<file path="config.mk">
export PLATFORM = asap7
export DESIGN_NAME = axis_strb_popcount
export DESIGN_NICKNAME = d
export VERILOG_FILES = /design/src/rtl/axis_strb_popcount.sv
export SDC_FILE = /design/constraint.sdc
export NUM_CORES = 1
export LEC_CHECK = 0
export ABC_AREA = 1
export ABC_CLOCK_PERIOD_IN_PS = 630
export BUFFER_PORTS_ARGS = -buffer_cell BUFx2_ASAP7_75t_R
export CAP_MARGIN = 20
export CELL_PAD_IN_SITES_DETAIL_PLACEMENT = 0
export CELL_PAD_IN_SITES_GLOBAL_PLACEMENT = 1
export CORE_MARGIN = 1
export CORE_UTILIZATION = 44
export CORNER = BC
export DETAILED_ROUTE_END_ITERATION = 7
export PLACE_DENSITY = 0.84
export SYNTH_ARGS = -nofsm -noshare
export SYNTH_HDL_FRONTEND = slang
export SYNTH_SLANG_ARGS = --single-unit
</file>
<file path="constraint.sdc">
# times in ps, capacitances in fF
create_clock -name vclk -period 630
set_input_delay 0 -clock vclk [all_inputs]
set_output_delay 0 -clock vclk [all_outputs]
set_load 2 [all_outputs]
</file>
<file path="src/rtl/axis_strb_popcount.sv">
// Combinational byte count and shape classification of a strobe mask.
module axis_strb_popcount #(
    parameter int STRB_W = 64,
    parameter int CNT_W  = $clog2(STRB_W + 1)
) (
    input  logic [STRB_W-1:0] i_strb,
    output logic [CNT_W-1:0]  o_count,
    output logic              o_contig,
    output logic              o_all_ones,
    output logic              o_zero
);

    always_comb begin
        o_count = '0;
        for (int unsigned i = 0; i < STRB_W; i++) begin
            o_count = o_count + CNT_W'(i_strb[i]);
        end
    end

    // A mask of the form 2^k-1 has no carry overlap with itself plus one.
    assign o_contig   = ((i_strb & (i_strb + STRB_W'(1))) == '0);
    assign o_all_ones = &i_strb;
    assign o_zero     = ~|i_strb;

endmodule

</file>
<file path="asap7_excerpts/config.mk">
# Excerpt of asap7/config.mk
# The design's config.mk overrides what is set with ?=.
export DONT_USE_CELLS          = *x1p*_ASAP7* *xp*_ASAP7*
export DONT_USE_CELLS          += SDF* ICG*
export MIN_ROUTING_LAYER       ?= M2
export MIN_CLK_ROUTING_LAYER   ?= M4
export MAX_ROUTING_LAYER       ?= M7
</file>
<file path="asap7_excerpts/tech.lef">
# Excerpt of asap7/lef/asap7_tech_1x_201209.lef
LAYER M1
  TYPE ROUTING ;
  DIRECTION VERTICAL ;
  PITCH 0.036 ;
  WIDTH 0.018 ;
END M1
LAYER M2
  TYPE ROUTING ;
  DIRECTION HORIZONTAL ;
  WIDTH 0.018 ;
  PITCH 0.045 0.036 ;
END M2
LAYER M3
  TYPE ROUTING ;
  DIRECTION VERTICAL ;
  PITCH 0.036 ;
  WIDTH 0.018 ;
END M3
LAYER M4
  TYPE ROUTING ;
  DIRECTION HORIZONTAL ;
  PITCH 0.048 ;
  WIDTH 0.024 ;
END M4
LAYER M5
  TYPE ROUTING ;
  DIRECTION VERTICAL ;
  PITCH 0.048 ;
  WIDTH 0.024 ;
END M5
LAYER M6
  TYPE ROUTING ;
  DIRECTION HORIZONTAL ;
  PITCH 0.064 ;
  WIDTH 0.032 ;
END M6
LAYER M7
  TYPE ROUTING ;
  DIRECTION VERTICAL ;
  PITCH 0.064 ;
  WIDTH 0.032 ;
  TYPE ROUTING ;
  DIRECTION VERTICAL ;
END M7
# Excerpt of asap7/lef/asap7sc7p5t_28_R_1x_220121a.lef
SITE asap7sc7p5t
  CLASS CORE ;
  SIZE 0.054 BY 0.270 ;
END asap7sc7p5t
</file>
<file path="asap7_excerpts/setRC.tcl">
# Excerpt of asap7/setRC.tcl
# Resistance in kohm and capacitance in fF, per um of wire. Final timing uses extracted values instead.
set_layer_rc -layer M2 -resistance 4.62311E-02 -capacitance 1.84542E-01
set_layer_rc -layer M3 -resistance 3.63251E-02 -capacitance 1.53955E-01
set_layer_rc -layer M4 -resistance 2.03083E-02 -capacitance 1.89434E-01
set_layer_rc -layer M5 -resistance 1.93005E-02 -capacitance 1.71593E-01
set_layer_rc -layer M6 -resistance 1.18619E-02 -capacitance 1.76146E-01
set_layer_rc -layer M7 -resistance 1.25311E-02 -capacitance 1.47030E-01
set_wire_rc -signal -resistance 3.23151E-02 -capacitance 1.73323E-01
set_wire_rc -clock -resistance 5.13971E-02 -capacitance 1.44549E-01
</file>
<file path="asap7_excerpts/cells.lib">
/* Excerpt of the cell library that the flow read, with its values unchanged. It holds, for a
   selection of cell families, the type with the most instances after synthesis (run 1). Some cells
   of the worst setup path after synthesis (run 1) are included. Delay tables are given for some
   arcs of that path. Where several tables fit an arc's edges, the slowest sets its delay; tables
   that set no delay on this path are left out. Further tables are examples, with their first few
   index points only. Units and nominal conditions, the same in each file, are given once.
   Everything else is left out. */
/* asap7/lib/NLDM/asap7sc7p5t_AO_RVT_FF_nldm_211120.lib.gz */
library (asap7sc7p5t_AO_RVT_FF_nldm_211120) {
  delay_model : table_lookup;
  capacitive_load_unit (1,ff);
  leakage_power_unit : "1pW";
  time_unit : "1ps";
  voltage_unit : "1V";
  input_threshold_pct_fall : 50;
  input_threshold_pct_rise : 50;
  nom_temperature : 0;
  nom_voltage : 0.77;
  output_threshold_pct_fall : 50;
  output_threshold_pct_rise : 50;
  slew_lower_threshold_pct_fall : 10;
  slew_lower_threshold_pct_rise : 10;
  slew_upper_threshold_pct_fall : 90;
  slew_upper_threshold_pct_rise : 90;
  operating_conditions (PVT_0P77V_0C) {
    process : 1;
    temperature : 0;
    voltage : 0.77;
  }
  lu_table_template (delay_template_7x7_x1) {
    variable_1 : input_net_transition;
    variable_2 : total_output_net_capacitance;
  }
  cell (AO21x1_ASAP7_75t_R) {
    area : 0.08748;
    pin (Y) {
      direction : output;
      function : "(A1 * A2) + (B)";
      timing () {
        related_pin : "B";
        timing_sense : positive_unate;
        timing_type : combinational;
        when : "(!A1 * A2)";
        cell_fall (delay_template_7x7_x1) {
          index_1 ("5, 10, 20, 40, 80, 160, 320");
          index_2 ("0.72, 1.44, 2.88, 5.76, 11.52, 23.04, 46.08");
          values ( \
            "14.9859, 17.1689, 20.9613, 27.8794, 41.2786, 67.9014, 121.083", \
            "16.1007, 18.2854, 22.0666, 28.9953, 42.4014, 69.0261, 122.209", \
            "18.1893, 20.3957, 24.1997, 31.1317, 44.5267, 71.1549, 124.335", \
            "21.4145, 23.7052, 27.5874, 34.5734, 48.0512, 74.688, 127.859", \
            "26.231, 28.6314, 32.6428, 39.769, 53.2913, 80.0352, 133.199", \
            "33.7709, 36.3984, 40.5847, 47.8101, 61.3779, 88.0961, 141.433", \
            "45.2899, 48.1824, 52.787, 60.49, 74.245, 101.124, 154.347" \
          );
        }
      }
    }
    pin (A1) {
      direction : input;
      capacitance : 0.620008;
    }
    pin (A2) {
      direction : input;
      capacitance : 0.634173;
    }
    pin (B) {
      direction : input;
      capacitance : 0.634463;
    }
  }
}
/* asap7/lib/NLDM/asap7sc7p5t_INVBUF_RVT_FF_nldm_220122.lib.gz */
library (asap7sc7p5t_INVBUF_RVT_FF_nldm_211120) {
  power_lut_template (power_template_7x7_x1) {
    variable_1 : input_transition_time;
    variable_2 : total_output_net_capacitance;
  }
  cell (INVx1_ASAP7_75t_R) {
    area : 0.04374;
    leakage_power () {
      value : 32.6162;
    }
    pin (Y) {
      direction : output;
      function : "!A";
      internal_power () {
        related_pin : "A";
        rise_power (power_template_7x7_x1) {
          index_1 ("5, 10, 20");
          index_2 ("0.72, 1.44, 2.88");
          values ( \
            "0.156114, 0.160783, 0.164614", \
            "0.150311, 0.153121, 0.155965", \
            "0.152338, 0.153436, 0.154352" \
          );
        }
      }
    }
    pin (A) {
      direction : input;
      capacitance : 0.683716;
    }
  }
}
/* asap7/lib/NLDM/asap7sc7p5t_SIMPLE_RVT_FF_nldm_211120.lib.gz */
library (asap7sc7p5t_SIMPLE_RVT_FF_nldm_250407) {
  lu_table_template (delay_template_7x7) {
    variable_1 : input_net_transition;
    variable_2 : total_output_net_capacitance;
  }
  power_lut_template (power_template_7x7) {
    variable_1 : input_transition_time;
    variable_2 : total_output_net_capacitance;
  }
  cell (FAx1_ASAP7_75t_R) {
    area : 0.20412;
    cell_leakage_power : 145.43;
    leakage_power () {
      value : 145.43;
    }
    pin (CON) {
      direction : output;
      function : "(!A * !B) + (!A * !CI) + (!B * !CI)";
      internal_power () {
        related_pin : "CI";
        rise_power (power_template_7x7) {
          index_1 ("5, 10");
          index_2 ("0.72, 1.44, 2.88");
          values ( \
            "0.563796, 0.567679, 0.570539", \
            "0.555499, 0.561588, 0.566847" \
          );
        }
      }
    }
    pin (SN) {
      direction : output;
      function : "(A * B * !CI) + (A * !B * CI) + (!A * B * CI) + (!A * !B * !CI)";
    }
    pin (A) {
      direction : input;
      capacitance : 2.04328;
    }
    pin (B) {
      direction : input;
      capacitance : 2.24198;
    }
    pin (CI) {
      direction : input;
      capacitance : 1.65129;
    }
  }
  cell (NAND2x1_ASAP7_75t_R) {
    area : 0.08748;
    cell_leakage_power : 73.0228;
    leakage_power () {
      value : 73.0228;
    }
    pin (Y) {
      direction : output;
      function : "(!A) + (!B)";
    }
    pin (A) {
      direction : input;
      capacitance : 1.07898;
    }
    pin (B) {
      direction : input;
      capacitance : 1.08055;
    }
  }
  cell (NOR2x1_ASAP7_75t_R) {
    area : 0.08748;
    cell_leakage_power : 45.8729;
    leakage_power () {
      value : 45.8729;
    }
    pin (Y) {
      direction : output;
      function : "(!A * !B)";
      timing () {
        related_pin : "B";
        timing_sense : negative_unate;
        timing_type : combinational;
        cell_rise (delay_template_7x7) {
          index_1 ("5, 10, 20, 40, 80, 160, 320");
          index_2 ("0.72, 1.44, 2.88, 5.76, 11.52, 23.04, 46.08");
          values ( \
            "5.97304, 7.93538, 11.7201, 19.1487, 33.8854, 63.3077, 122.093", \
            "7.35075, 9.4301, 13.2457, 20.7021, 35.4657, 64.9064, 123.721", \
            "9.11875, 11.9025, 16.3684, 23.8618, 38.6546, 68.128, 126.977", \
            "11.4874, 15.1058, 20.9371, 30.0901, 45.1159, 74.5354, 133.43", \
            "14.5919, 19.3293, 27.0275, 39.0425, 57.5385, 87.6138, 146.398", \
            "18.7822, 24.9336, 34.8863, 50.7146, 75.1764, 112.421, 172.605", \
            "24.3169, 32.3296, 45.2711, 65.9873, 98.0907, 147.468, 222.148" \
          );
        }
      }
    }
    pin (A) {
      direction : input;
      capacitance : 1.08944;
    }
    pin (B) {
      direction : input;
      capacitance : 1.10419;
    }
  }
}
</file>
==> Yosys cells after proc, flatten, opt, wreduce, memory -nomap -nowiden <==
Index checks and enable logic that the tools add are counted.
{ "totals": {"register_bits": 0, "in_bits": 64, "output_inout_bits": 10, "elab_cells": 69} }
{ "op_classes": {"n_addsub": 64, "n_bitwise": 1, "reduce_logical": 4} }
{ "op_table": {"columns": ["operator", "n"], "rows": [
  ["adder 7 x 1 -> 7 bit", 57],
  ["adder 64 x 1 -> 64 bit (second input constant)", 1],
  ["AND 64 bit", 1],
  ["zero test 64 bit", 1],
  ["AND reduction 64 bit", 1],
  ["OR reduction 64 bit", 1],
  ["adder 6 x 1 -> 7 bit", 1],
  ["adder 5 x 1 -> 6 bit", 1],
  ["adder 4 x 1 -> 5 bit", 1],
  ["adder 3 x 1 -> 4 bit", 1],
  ["adder 2 x 1 -> 3 bit", 1],
  ["adder 1 x 1 -> 2 bit", 1],
  ["zero test 1 bit", 1]
]} }

==> Longest topological paths before layout <==
Gate-level depths: netlist (run 1).
{ "depth": {"ltp_word": 63, "ltp_mapped": 22, "ltp_nobuf": 22} }

==> Worst setup path before layout (run 1) <==
No wires, ideal clock.
{ "synth_timing": {"path_type": "in2out", "startpoint": "input i_strb[25]", "endpoint": "output o_count[5]", "arrival_ps": 540.7, "required_time_ps": 630.0, "setup_slack_ps": 89.3, "stages": 22, "path_cell_list": "INVx1 > FAx1 > INVx1 > FAx1 > INVx1 > FAx1 > INVx1 > FAx1 > INVx1 > FAx1 > INVx1 > FAx1 > INVx1 > FAx1 > FAx1 > NOR2x1 > AO21x1 > AO21x1 > MAJx2 > OA21x2 > NOR2x1 > XOR2x2"} }
{ "synth_between": {"elab_chain_len": 39} }
{ "synth_lines": {"columns": ["item", "line", "rtl"], "rows": [
  ["from (decl)", "6", "input logic [STRB_W-1:0] i_strb,"],
  ["adder 7 x 1 -> 7 bit (39 in a row)", "16", "o_count = o_count + CNT_W'(i_strb[i]);"],
  ["to (decl)", "7", "output logic [CNT_W-1:0] o_count,"]
]} }
No other way between the ends.

==> Worst setup path in the final report (run 1) <==
Same ends and word-level chain as after synthesis.

==> Use of the excerpt's cells after synthesis (run 1) <==
{ "synth_cell_usage": {"columns": ["lib_cell", "n", "area_um2"], "rows": [
  ["INVx1", 130, 5.686],
  ["FAx1", 52, 10.614],
  ["NAND2x1", 51, 4.461],
  ["NOR2x1", 41, 3.587],
  ["AO21x1", 9, 0.787],
  ["types not in the excerpt (27)", 191, 23.736],
  ["all cells", 474, 48.872]
]} }

==> Cell delays on the worst setup path before layout (run 1) <==
No wires, ideal clock.
{ "synth_launch": {"path_type": "in2out", "port_arrival_ps": 0.0} }
{ "synth_path_arcs": {"columns": ["lib_cell", "pins", "edge_in_out", "in_slew_ps", "fanout", "load_fF", "cell_delay_ps"], "rows": [
  ["INVx1", "A->Y", "fall->rise", 0.0, 3, 4.83, 14.4],
  ["FAx1", "B->CON", "rise->fall", 29.9, 2, 1.65, 23.0],
  ["FAx1", "CON->SN", "fall->rise", 29.1, 1, 0.68, 14.4],
  ["INVx1", "A->Y", "rise->fall", 25.8, 1, 2.24, 13.6],
  ["FAx1", "B->CON", "fall->rise", 16.8, 1, 2.04, 25.4],
  ["FAx1", "CON->SN", "rise->fall", 42.1, 1, 0.68, 13.8],
  ["INVx1", "A->Y", "fall->rise", 25.1, 1, 1.65, 13.3],
  ["FAx1", "CI->CON", "rise->fall", 16.2, 1, 2.24, 20.7],
  ["FAx1", "CON->SN", "fall->rise", 31.7, 1, 0.68, 14.9],
  ["INVx1", "A->Y", "rise->fall", 25.7, 1, 2.24, 13.5],
  ["FAx1", "B->CON", "fall->rise", 16.8, 1, 2.24, 26.4],
  ["FAx1", "CON->SN", "rise->fall", 41.2, 1, 0.68, 13.7],
  ["[6 not listed]", null, null, null, null, null, null],
  ["INVx1", "A->Y", "fall->rise", 19.7, 1, 1.65, 12.1],
  ["FAx1", "CI->CON", "rise->fall", 14.9, 1, 2.24, 20.3],
  ["FAx1", "CON->SN", "fall->rise", 31.1, 1, 1.65, 19.8],
  ["FAx1", "CI->CON", "rise->fall", 40.6, 2, 2.73, 29.8],
  ["FAx1", "CON->SN", "fall->rise", 40.2, 2, 2.07, 24.2],
  ["NOR2x1", "A->Y", "rise->fall", 49.6, 2, 1.32, 17.5],
  ["AO21x1", "B->Y", "fall->fall", 19.6, 1, 0.61, 17.8],
  ["AO21x1", "A1->Y", "fall->fall", 6.9, 2, 1.66, 17.6],
  ["MAJx2", "A->Y", "fall->fall", 11.8, 1, 0.63, 19.3],
  ["OA21x2", "B->Y", "fall->fall", 6.8, 1, 1.10, 12.6],
  ["NOR2x1", "B->Y", "fall->rise", 7.5, 2, 2.02, 10.2],
  ["XOR2x2", "A->Y", "rise->rise", 15.4, 1, 2.00, 27.4]
]} }
{ "synth_path_end": {"arrival_ps": 540.7, "required_time_ps": 630.0, "setup_slack_ps": 89.3} }

==> results.txt, run 1 <==
----------------------------------------------------
[Outcome]
  Result of the run ... complete, no violations

[Clock network]
  Setup bufs post-CTS ... 0
  Post-CTS Hold Buffers ... 0
  Gates resized, CTS repair ... 0

[Drt]
  Initial DRC count ... 64
  Detailed-routing iteration count for the pre-antenna-repair pass ... 4
  Post-route DRC violation count ... 0
  Routed vias/inst ... between 6 and 7
  Final wirelength ... about 1200 um
  Final antenna-violating net count ... 0
  Total number of vias ... between 4,000 and 5,000
  Routed wire length per instance ... 1.91 um

[Yosys]
  Proportion of netlist area held by the largest area contributor ... 21.7%
  Largest cells by area after synthesis ... FAx1 (22%), INVx1 (12%), NAND2x1 (9.1%)
  Sequential fraction of the synthesis area ... 0%
  Number of instances in the synthesized netlist ... 474
  Number of nets in the synthesized netlist ... 590
  Synthesized area divided by synthesized cell count ... 0.103 sq um
  Leading area contributor after synthesis ... FAx1
  Synthesis warning total ... 1
  Post-synth cell types ... 32
  Synthesized area ... 48.9 sq um

[Die]
  Die height ... about 13 um
  Std-Cell Rows ... 38
  Die Footprint ... 157 sq um
  Initial standard-cell utilization of the core ... a little under half
  Overall die width ... 12.5 um
  Number of top-level pins ... 74
  Area of the core region ... 107 sq um

[Global route]
  Overall overflow remaining after global route ... 0
  Via count of the first global-routing pass ... approximately 4,000
  Maximum number of pins on one net before global-route repair ... 8
  Global-route wire length before repair ... 1930 um
  GRT Util Overall ... 9.59%

[Hold path]
  Worst min-delay path class ... in -> out

[Cells and area]
  Reg area ... 0 sq um
  Fraction of layout instances using a drive strength above 1 ... 26.5%
  Antenna diode count ... 0
  Seq cells ... 0
  Growth of design area from synthesis to finish ... 15.4%
  Clock buffer instance count of the final layout ... 0
  Net count reported at finish ... around 670

[Worst setup path]
  Top cell family by delay on the critical path ... adder cells
  Worst-path cell chain ... BUFx2 > INVx1 > FAx1 > INVx1 > FAx1 > INVx1 > FAx1 > INVx1 > FAx1 > INVx1 > FAx1 > INVx1 > FAx1 > INVx1 > FAx1 > FAx1 > NOR2x1 > AO21x1 > AO21x1 > MAJx2 > OA21x2 > NOR2x1 > XOR2x2 > BUFx2
  Critical path required time ... 630 ps
  Nature of the critical path endpoint ... output port
  Peak per-stage delay on the critical path ... 56 ps
  Slowest stage cell on the critical path ... FAx1
  Crit Path Category ... in -> out
  Crit-path most repeated cell ... FAx1
  Maximum fanout count along the critical path ... 6
  Arrival time worst endpoint ... slightly below 600 ps
  Worst Path Buf+Inv ... 9
  Critical path startpoint category ... input port

[STA]
  Achievable Freq ... approximately 1.7 GHz
  Worst-case setup margin in the final layout ... 34.8 ps
  Final number of max-transition violations ... 0
  Total Negative Setup Slacks ... 0 ps
  Final hold viol count ... 0
  Number of failing setup endpoints in the final timing report ... 0
  Slew Limit Headroom ... 78.7%
  Setup repair after global routing missed its margin ... false
  Share of the cycle needed by the critical path after routing ... 94.5%
  Slew at the pin with the worst max-slew slack ... 68.2 ps
  Final period demand of the worst path ... 595 ps

[Placement]
  Detailed placement HPWL ... 1110 um
  Gp weighted congestion ... between 0.5 and 0.6
  Worst Setup Slack post-DPL ... 32.1 ps
  Number of buffers inserted by port buffering ... 74

[Job]
  Max-cap violation count ... 0

----------------------------------------------------
## cell usage after synthesis
library cell and instances:
FAx1 52, OR5x1 9, INVx2 2, XOR2x2 12, INVx1 130, OR2x6 1, AND5x1 5, OAI22x1 2
NAND3x2 4, AND2x2 26, AND4x1 10, AOI21x1 17, XNOR2x2 3, AO21x1 9, OAI21x1 18, BUFx3 1
NAND3x1 16, AOI211x1 1, OA22x2 1, OR4x2 1, NOR2x1 41, NOR3x1 6, OA21x2 4, OR4x1 13
MAJx2 2, NAND2x2 3, NOR3x2 4, AND3x1 21, NOR2x2 5, NAND2x1 51, OR2x2 3, OR3x1 1
## metal layers
| metal | vias up | global-route usage, % | wire (um) |
|---|---|---|---|
| M7 | - | 0 | 0 |
| M6 | 0 | 0 | 0 |
| M5 | 0 | 1.64 | 48 |
| M4 | 59 | 1.74 | 116 |
| M3 | 260 | 20.4 | 609 |
| M2 | 2216 | 22.5 | 414 |
| M1 | 1527 | - | - |
## final cells by class
| type | count | area (sq um) |
|---|---|---|
| Timing Repair Buffer | 74 | 5.39 |
| Multi-Input combinational cell | 341 | 43.0 |
| Fill cell | 647 | 51.1 |
| Inverter | 132 | 5.80 |
| Tap cell | 76 | 2.22 |
## final timing paths
kind                  depth (start not counted)       start    endpoint
worst max-delay path                         24  i_strb[25]  o_count[5]
worst min-delay path                          3   i_strb[2]  o_count[0]
## cells in the final DEF (no fill, tap or decap), drive strengths merged
cell type	n
AND2	26
AND3	21
AND4	10
AND5	5
AO21	9
AOI21	17
AOI211	1
BUF	74
FA	52
INV	132
MAJ	2
NAND2	54
NAND3	20
NOR2	46
NOR3	10
OA21	4
OA22	1
OAI21	18
OAI22	2
OR2	4
OR3	1
OR4	14
OR5	9
XNOR2	3
XOR2	12
## per-stage QoR
| step | hold slack [ps] | area, sq um | instances | util [%] |
|---|---|---|---|---|
| final | 48.9 | 56.4 | 623 | 52.5 |
| after global routing | 50.9 | 56.4 | 623 | 52.5 |
| after CTS | 49.4 | 56.4 | 623 | 52.5 |
| after detailed placement | 49.1 | 56.4 | 623 | 52.5 |
| after global placement | 49.3 | 56.4 | 623 | 52.5 |
| after floorplan | 16.6 | 48.9 | 474 | - |
## kinds of logic after synthesis
kind of cell,synth area share (%)
AOI/OAI and AO/OA,12.1
xor gates and xnor gates,4.92
adders and majority gates,22.3
buffers and inverters,12.1
and+or+nand+nor,48.7
## worst min-delay path, stage by stage
cell,delay [ps]
BUFx2,16
XNOR2x2,18
BUFx2,14
Power of run 1 is not shown: default switching activity piles up to over one toggle a cycle in this logic, so the estimate is an artifact.
==> run 2: changes to the inputs <==
- ABC_CLOCK_PERIOD_IN_PS: 630 -> 570
- CORE_MARGIN: 1 -> unset
- clock period: 630 -> 570 ps (I/O delays scaled with it)
==> run 2 against run 1 <==
Compared with the run above: worst setup slack lost 28 ps; core utilization is 5.5 points higher; global-route usage grew 0.60 points; routed wire length increased by 6.2%; non-clock buffer count grew 45; hold slack better by 0.28 ps; largest cell class unchanged.
==> results.txt, run 2 (same netlist as run 1, synthesis figures left out) <==
----------------------------------------------------
[STA]
  Share of the cycle needed by the critical path after routing ... 98.8%
  Setup repair after global routing missed its margin ... true
  Slew Limit Headroom ... 82.8% (+4.2 points)
  Min Hold Slack ... 49.1 ps (+0.283 ps)
  Final number of max-transition violations ... 0 (unchanged)
  Slew at the pin with the worst max-slew slack ... 54.9 ps (-13.3 ps)
  Final period demand of the worst path ... between 500 and 600 ps
  Final hold viol count ... 0 (unchanged)
  Number of failing setup endpoints in the final timing report ... 0 (unchanged)
  Achievable Freq ... 1.78 GHz

[Worst setup path]
  Maximum fanout count along the critical path ... 3 (-3)
  Crit Path Category ... in -> out
  Nature of the critical path endpoint ... output port
  Critical path required time ... 570 ps (-60 ps)
  Critical path startpoint category ... input port
  Arrival time worst endpoint ... 563 ps (-32 ps)
  Critical Path Source ... i_strb[31]

[Drt]
  Routed wire length per instance ... 1.89 um (-0.93%)
  Final antenna-violating net count ... 0 (unchanged)
  Top layer reached by signal wires ... M5
  Post-route DRC violation count ... 0 (unchanged)
  Detailed-routing iteration count for the pre-antenna-repair pass ... 4 (unchanged)
  Amount of wire on M4 after detailed routing ... 138 um (+19%)
  Routed vias/inst ... 6.59 (+1.1%)
  Initial DRC count ... 99 (+55%)
  Routed length on M3 ... 650 um (+6.7%)
  M2 layer wirelength in the final routing ... 424 um (+2.4%)
  Total number of vias ... 4,402 (+8.4%)
  Final wirelength ... 1260 um (+6.2%)

[Global route]
  Via count of the first global-routing pass ... 4,309 (+5.7%)
  Global-route wire length before repair ... 2060 um (+6.5%)
  Maximum number of pins on one net before global-route repair ... 8 (unchanged)
  GRT Util Overall ... 10.2% (+0.60 points)
  Overall overflow remaining after global route ... 0 (unchanged)

[Hold path]
  Worst min-delay path startpoint ... i_strb[2]
  Worst min-delay path class ... in -> out

[Die]
  Number of top-level pins ... 74 (unchanged)
  Die Footprint ... 157 sq um (unchanged)
  Initial standard-cell utilization of the core ... 45.5% (unchanged)
  Std-Cell Rows ... 38 (unchanged)
  Overall die width ... 12.5 um (unchanged)
  Area of the core region ... 107 sq um (unchanged)
  Die height ... 12.5 um (unchanged)

[Cells and area]
  Post-layout util ... 58.0% (+5.5 points)
  Fill cell instance count of the final layout ... 645 (-0.31%)
  Growth of design area from synthesis to finish ... 27.5%
  Antenna diode count ... 0 (unchanged)
  Most common cell after layout, fill and taps aside ... INVx1
  Clock buffer instance count of the final layout ... 0 (unchanged)
  Reg area ... 0 sq um (unchanged)
  Number of standard cells in the final layout excluding fillers ... 668 (+7.2%)
  Fraction of layout instances using a drive strength above 1 ... 35.0% (+8.5 points)
  Layout Cell Area excl Fill ... 62.3 sq um (+11%)
  Seq cells ... 0 (unchanged)
  Net count reported at finish ... 710 (+6.8%)
  Most frequent cells in the layout ... INVx1 (114), BUFx2 (56), FAx1 (52), NAND2x1 (51), BUFx3 (51)

[Placement]
  Cell count after placement ... 654 (+5.0%)
  Gp weighted congestion ... 0.608 (+1.8%)
  Post-Place Cell Area ... 59.1 sq um (+4.8%)
  Detailed placement HPWL ... 1160 um (+4.5%)
  Number of buffers inserted by port buffering ... 74 (unchanged)

[Job]
  Max-cap violation count ... 0 (unchanged)

[Clock network]
  Post-CTS Hold Buffers ... 0 (unchanged)

[Outcome]
  Result of the run ... complete, no violations

----------------------------------------------------
-- run 2: through the flow --
step	TNS (ps)	worst slack [ps]
after global routing	-56.8	-22.0
after floorplan	0	29.3
after CTS	0	0.106
final	0	7.00
after detailed placement	-21.7	-10.3
after global placement	0	0.520
-- run 2: layer usage --
| layer | global-route usage, % | vias to the layer above |
|---|---|---|
| M6 | 0 | 0 |
| M7 | 0 | - |
| M1 | - | 1616 |
| M5 | 1.80 | 0 |
| M3 | 21.8 | 337 |
| M2 | 23.8 | 2390 |
| M4 | 1.85 | 59 |
-- run 2: timing repair --
| action | 4_1_cts | 5_1_grt |
|---|---|---|
| setup endpoints to repair | 3 | 4 |
| pin swaps | 22 | 8 |
| setup buffers | 6 | 8 |
| gates resized for setup | 14 | 64 |
-- run 2: critical path: stages --
cell and delay, ps:
BUFx3 12, INVx3 7, FAx1 36, INVx1 15, FAx1 48, FAx1 53, FAx1 47, INVx1 14
FAx1 37, INVx1 13, FAx1 40, INVx1 14, FAx1 48, FAx1 41, BUFx3 20, NOR2x2 7
AO21x1 12, AO21x1 15, MAJx2 17, OA21x2 16, NOR2x1 10, XOR2x2 26, BUFx3 13
-- run 2: area by class of cell --
class                      count  area, sq um  area share, %
tap                           76         2.22           3.56
inverter                     132         6.28           10.1
multi-input combinational    341         43.0           69.1
timing repair buffer         119         10.8           17.3
-- run 2: final timing paths --
| check | endpoint | slack (ps) | cells past startpoint |
|---|---|---|---|
| max | o_count[5] | 7 | 23 |
| min | o_count[0] | 49 | 3 |
Power of run 2 is left out for the same reason.
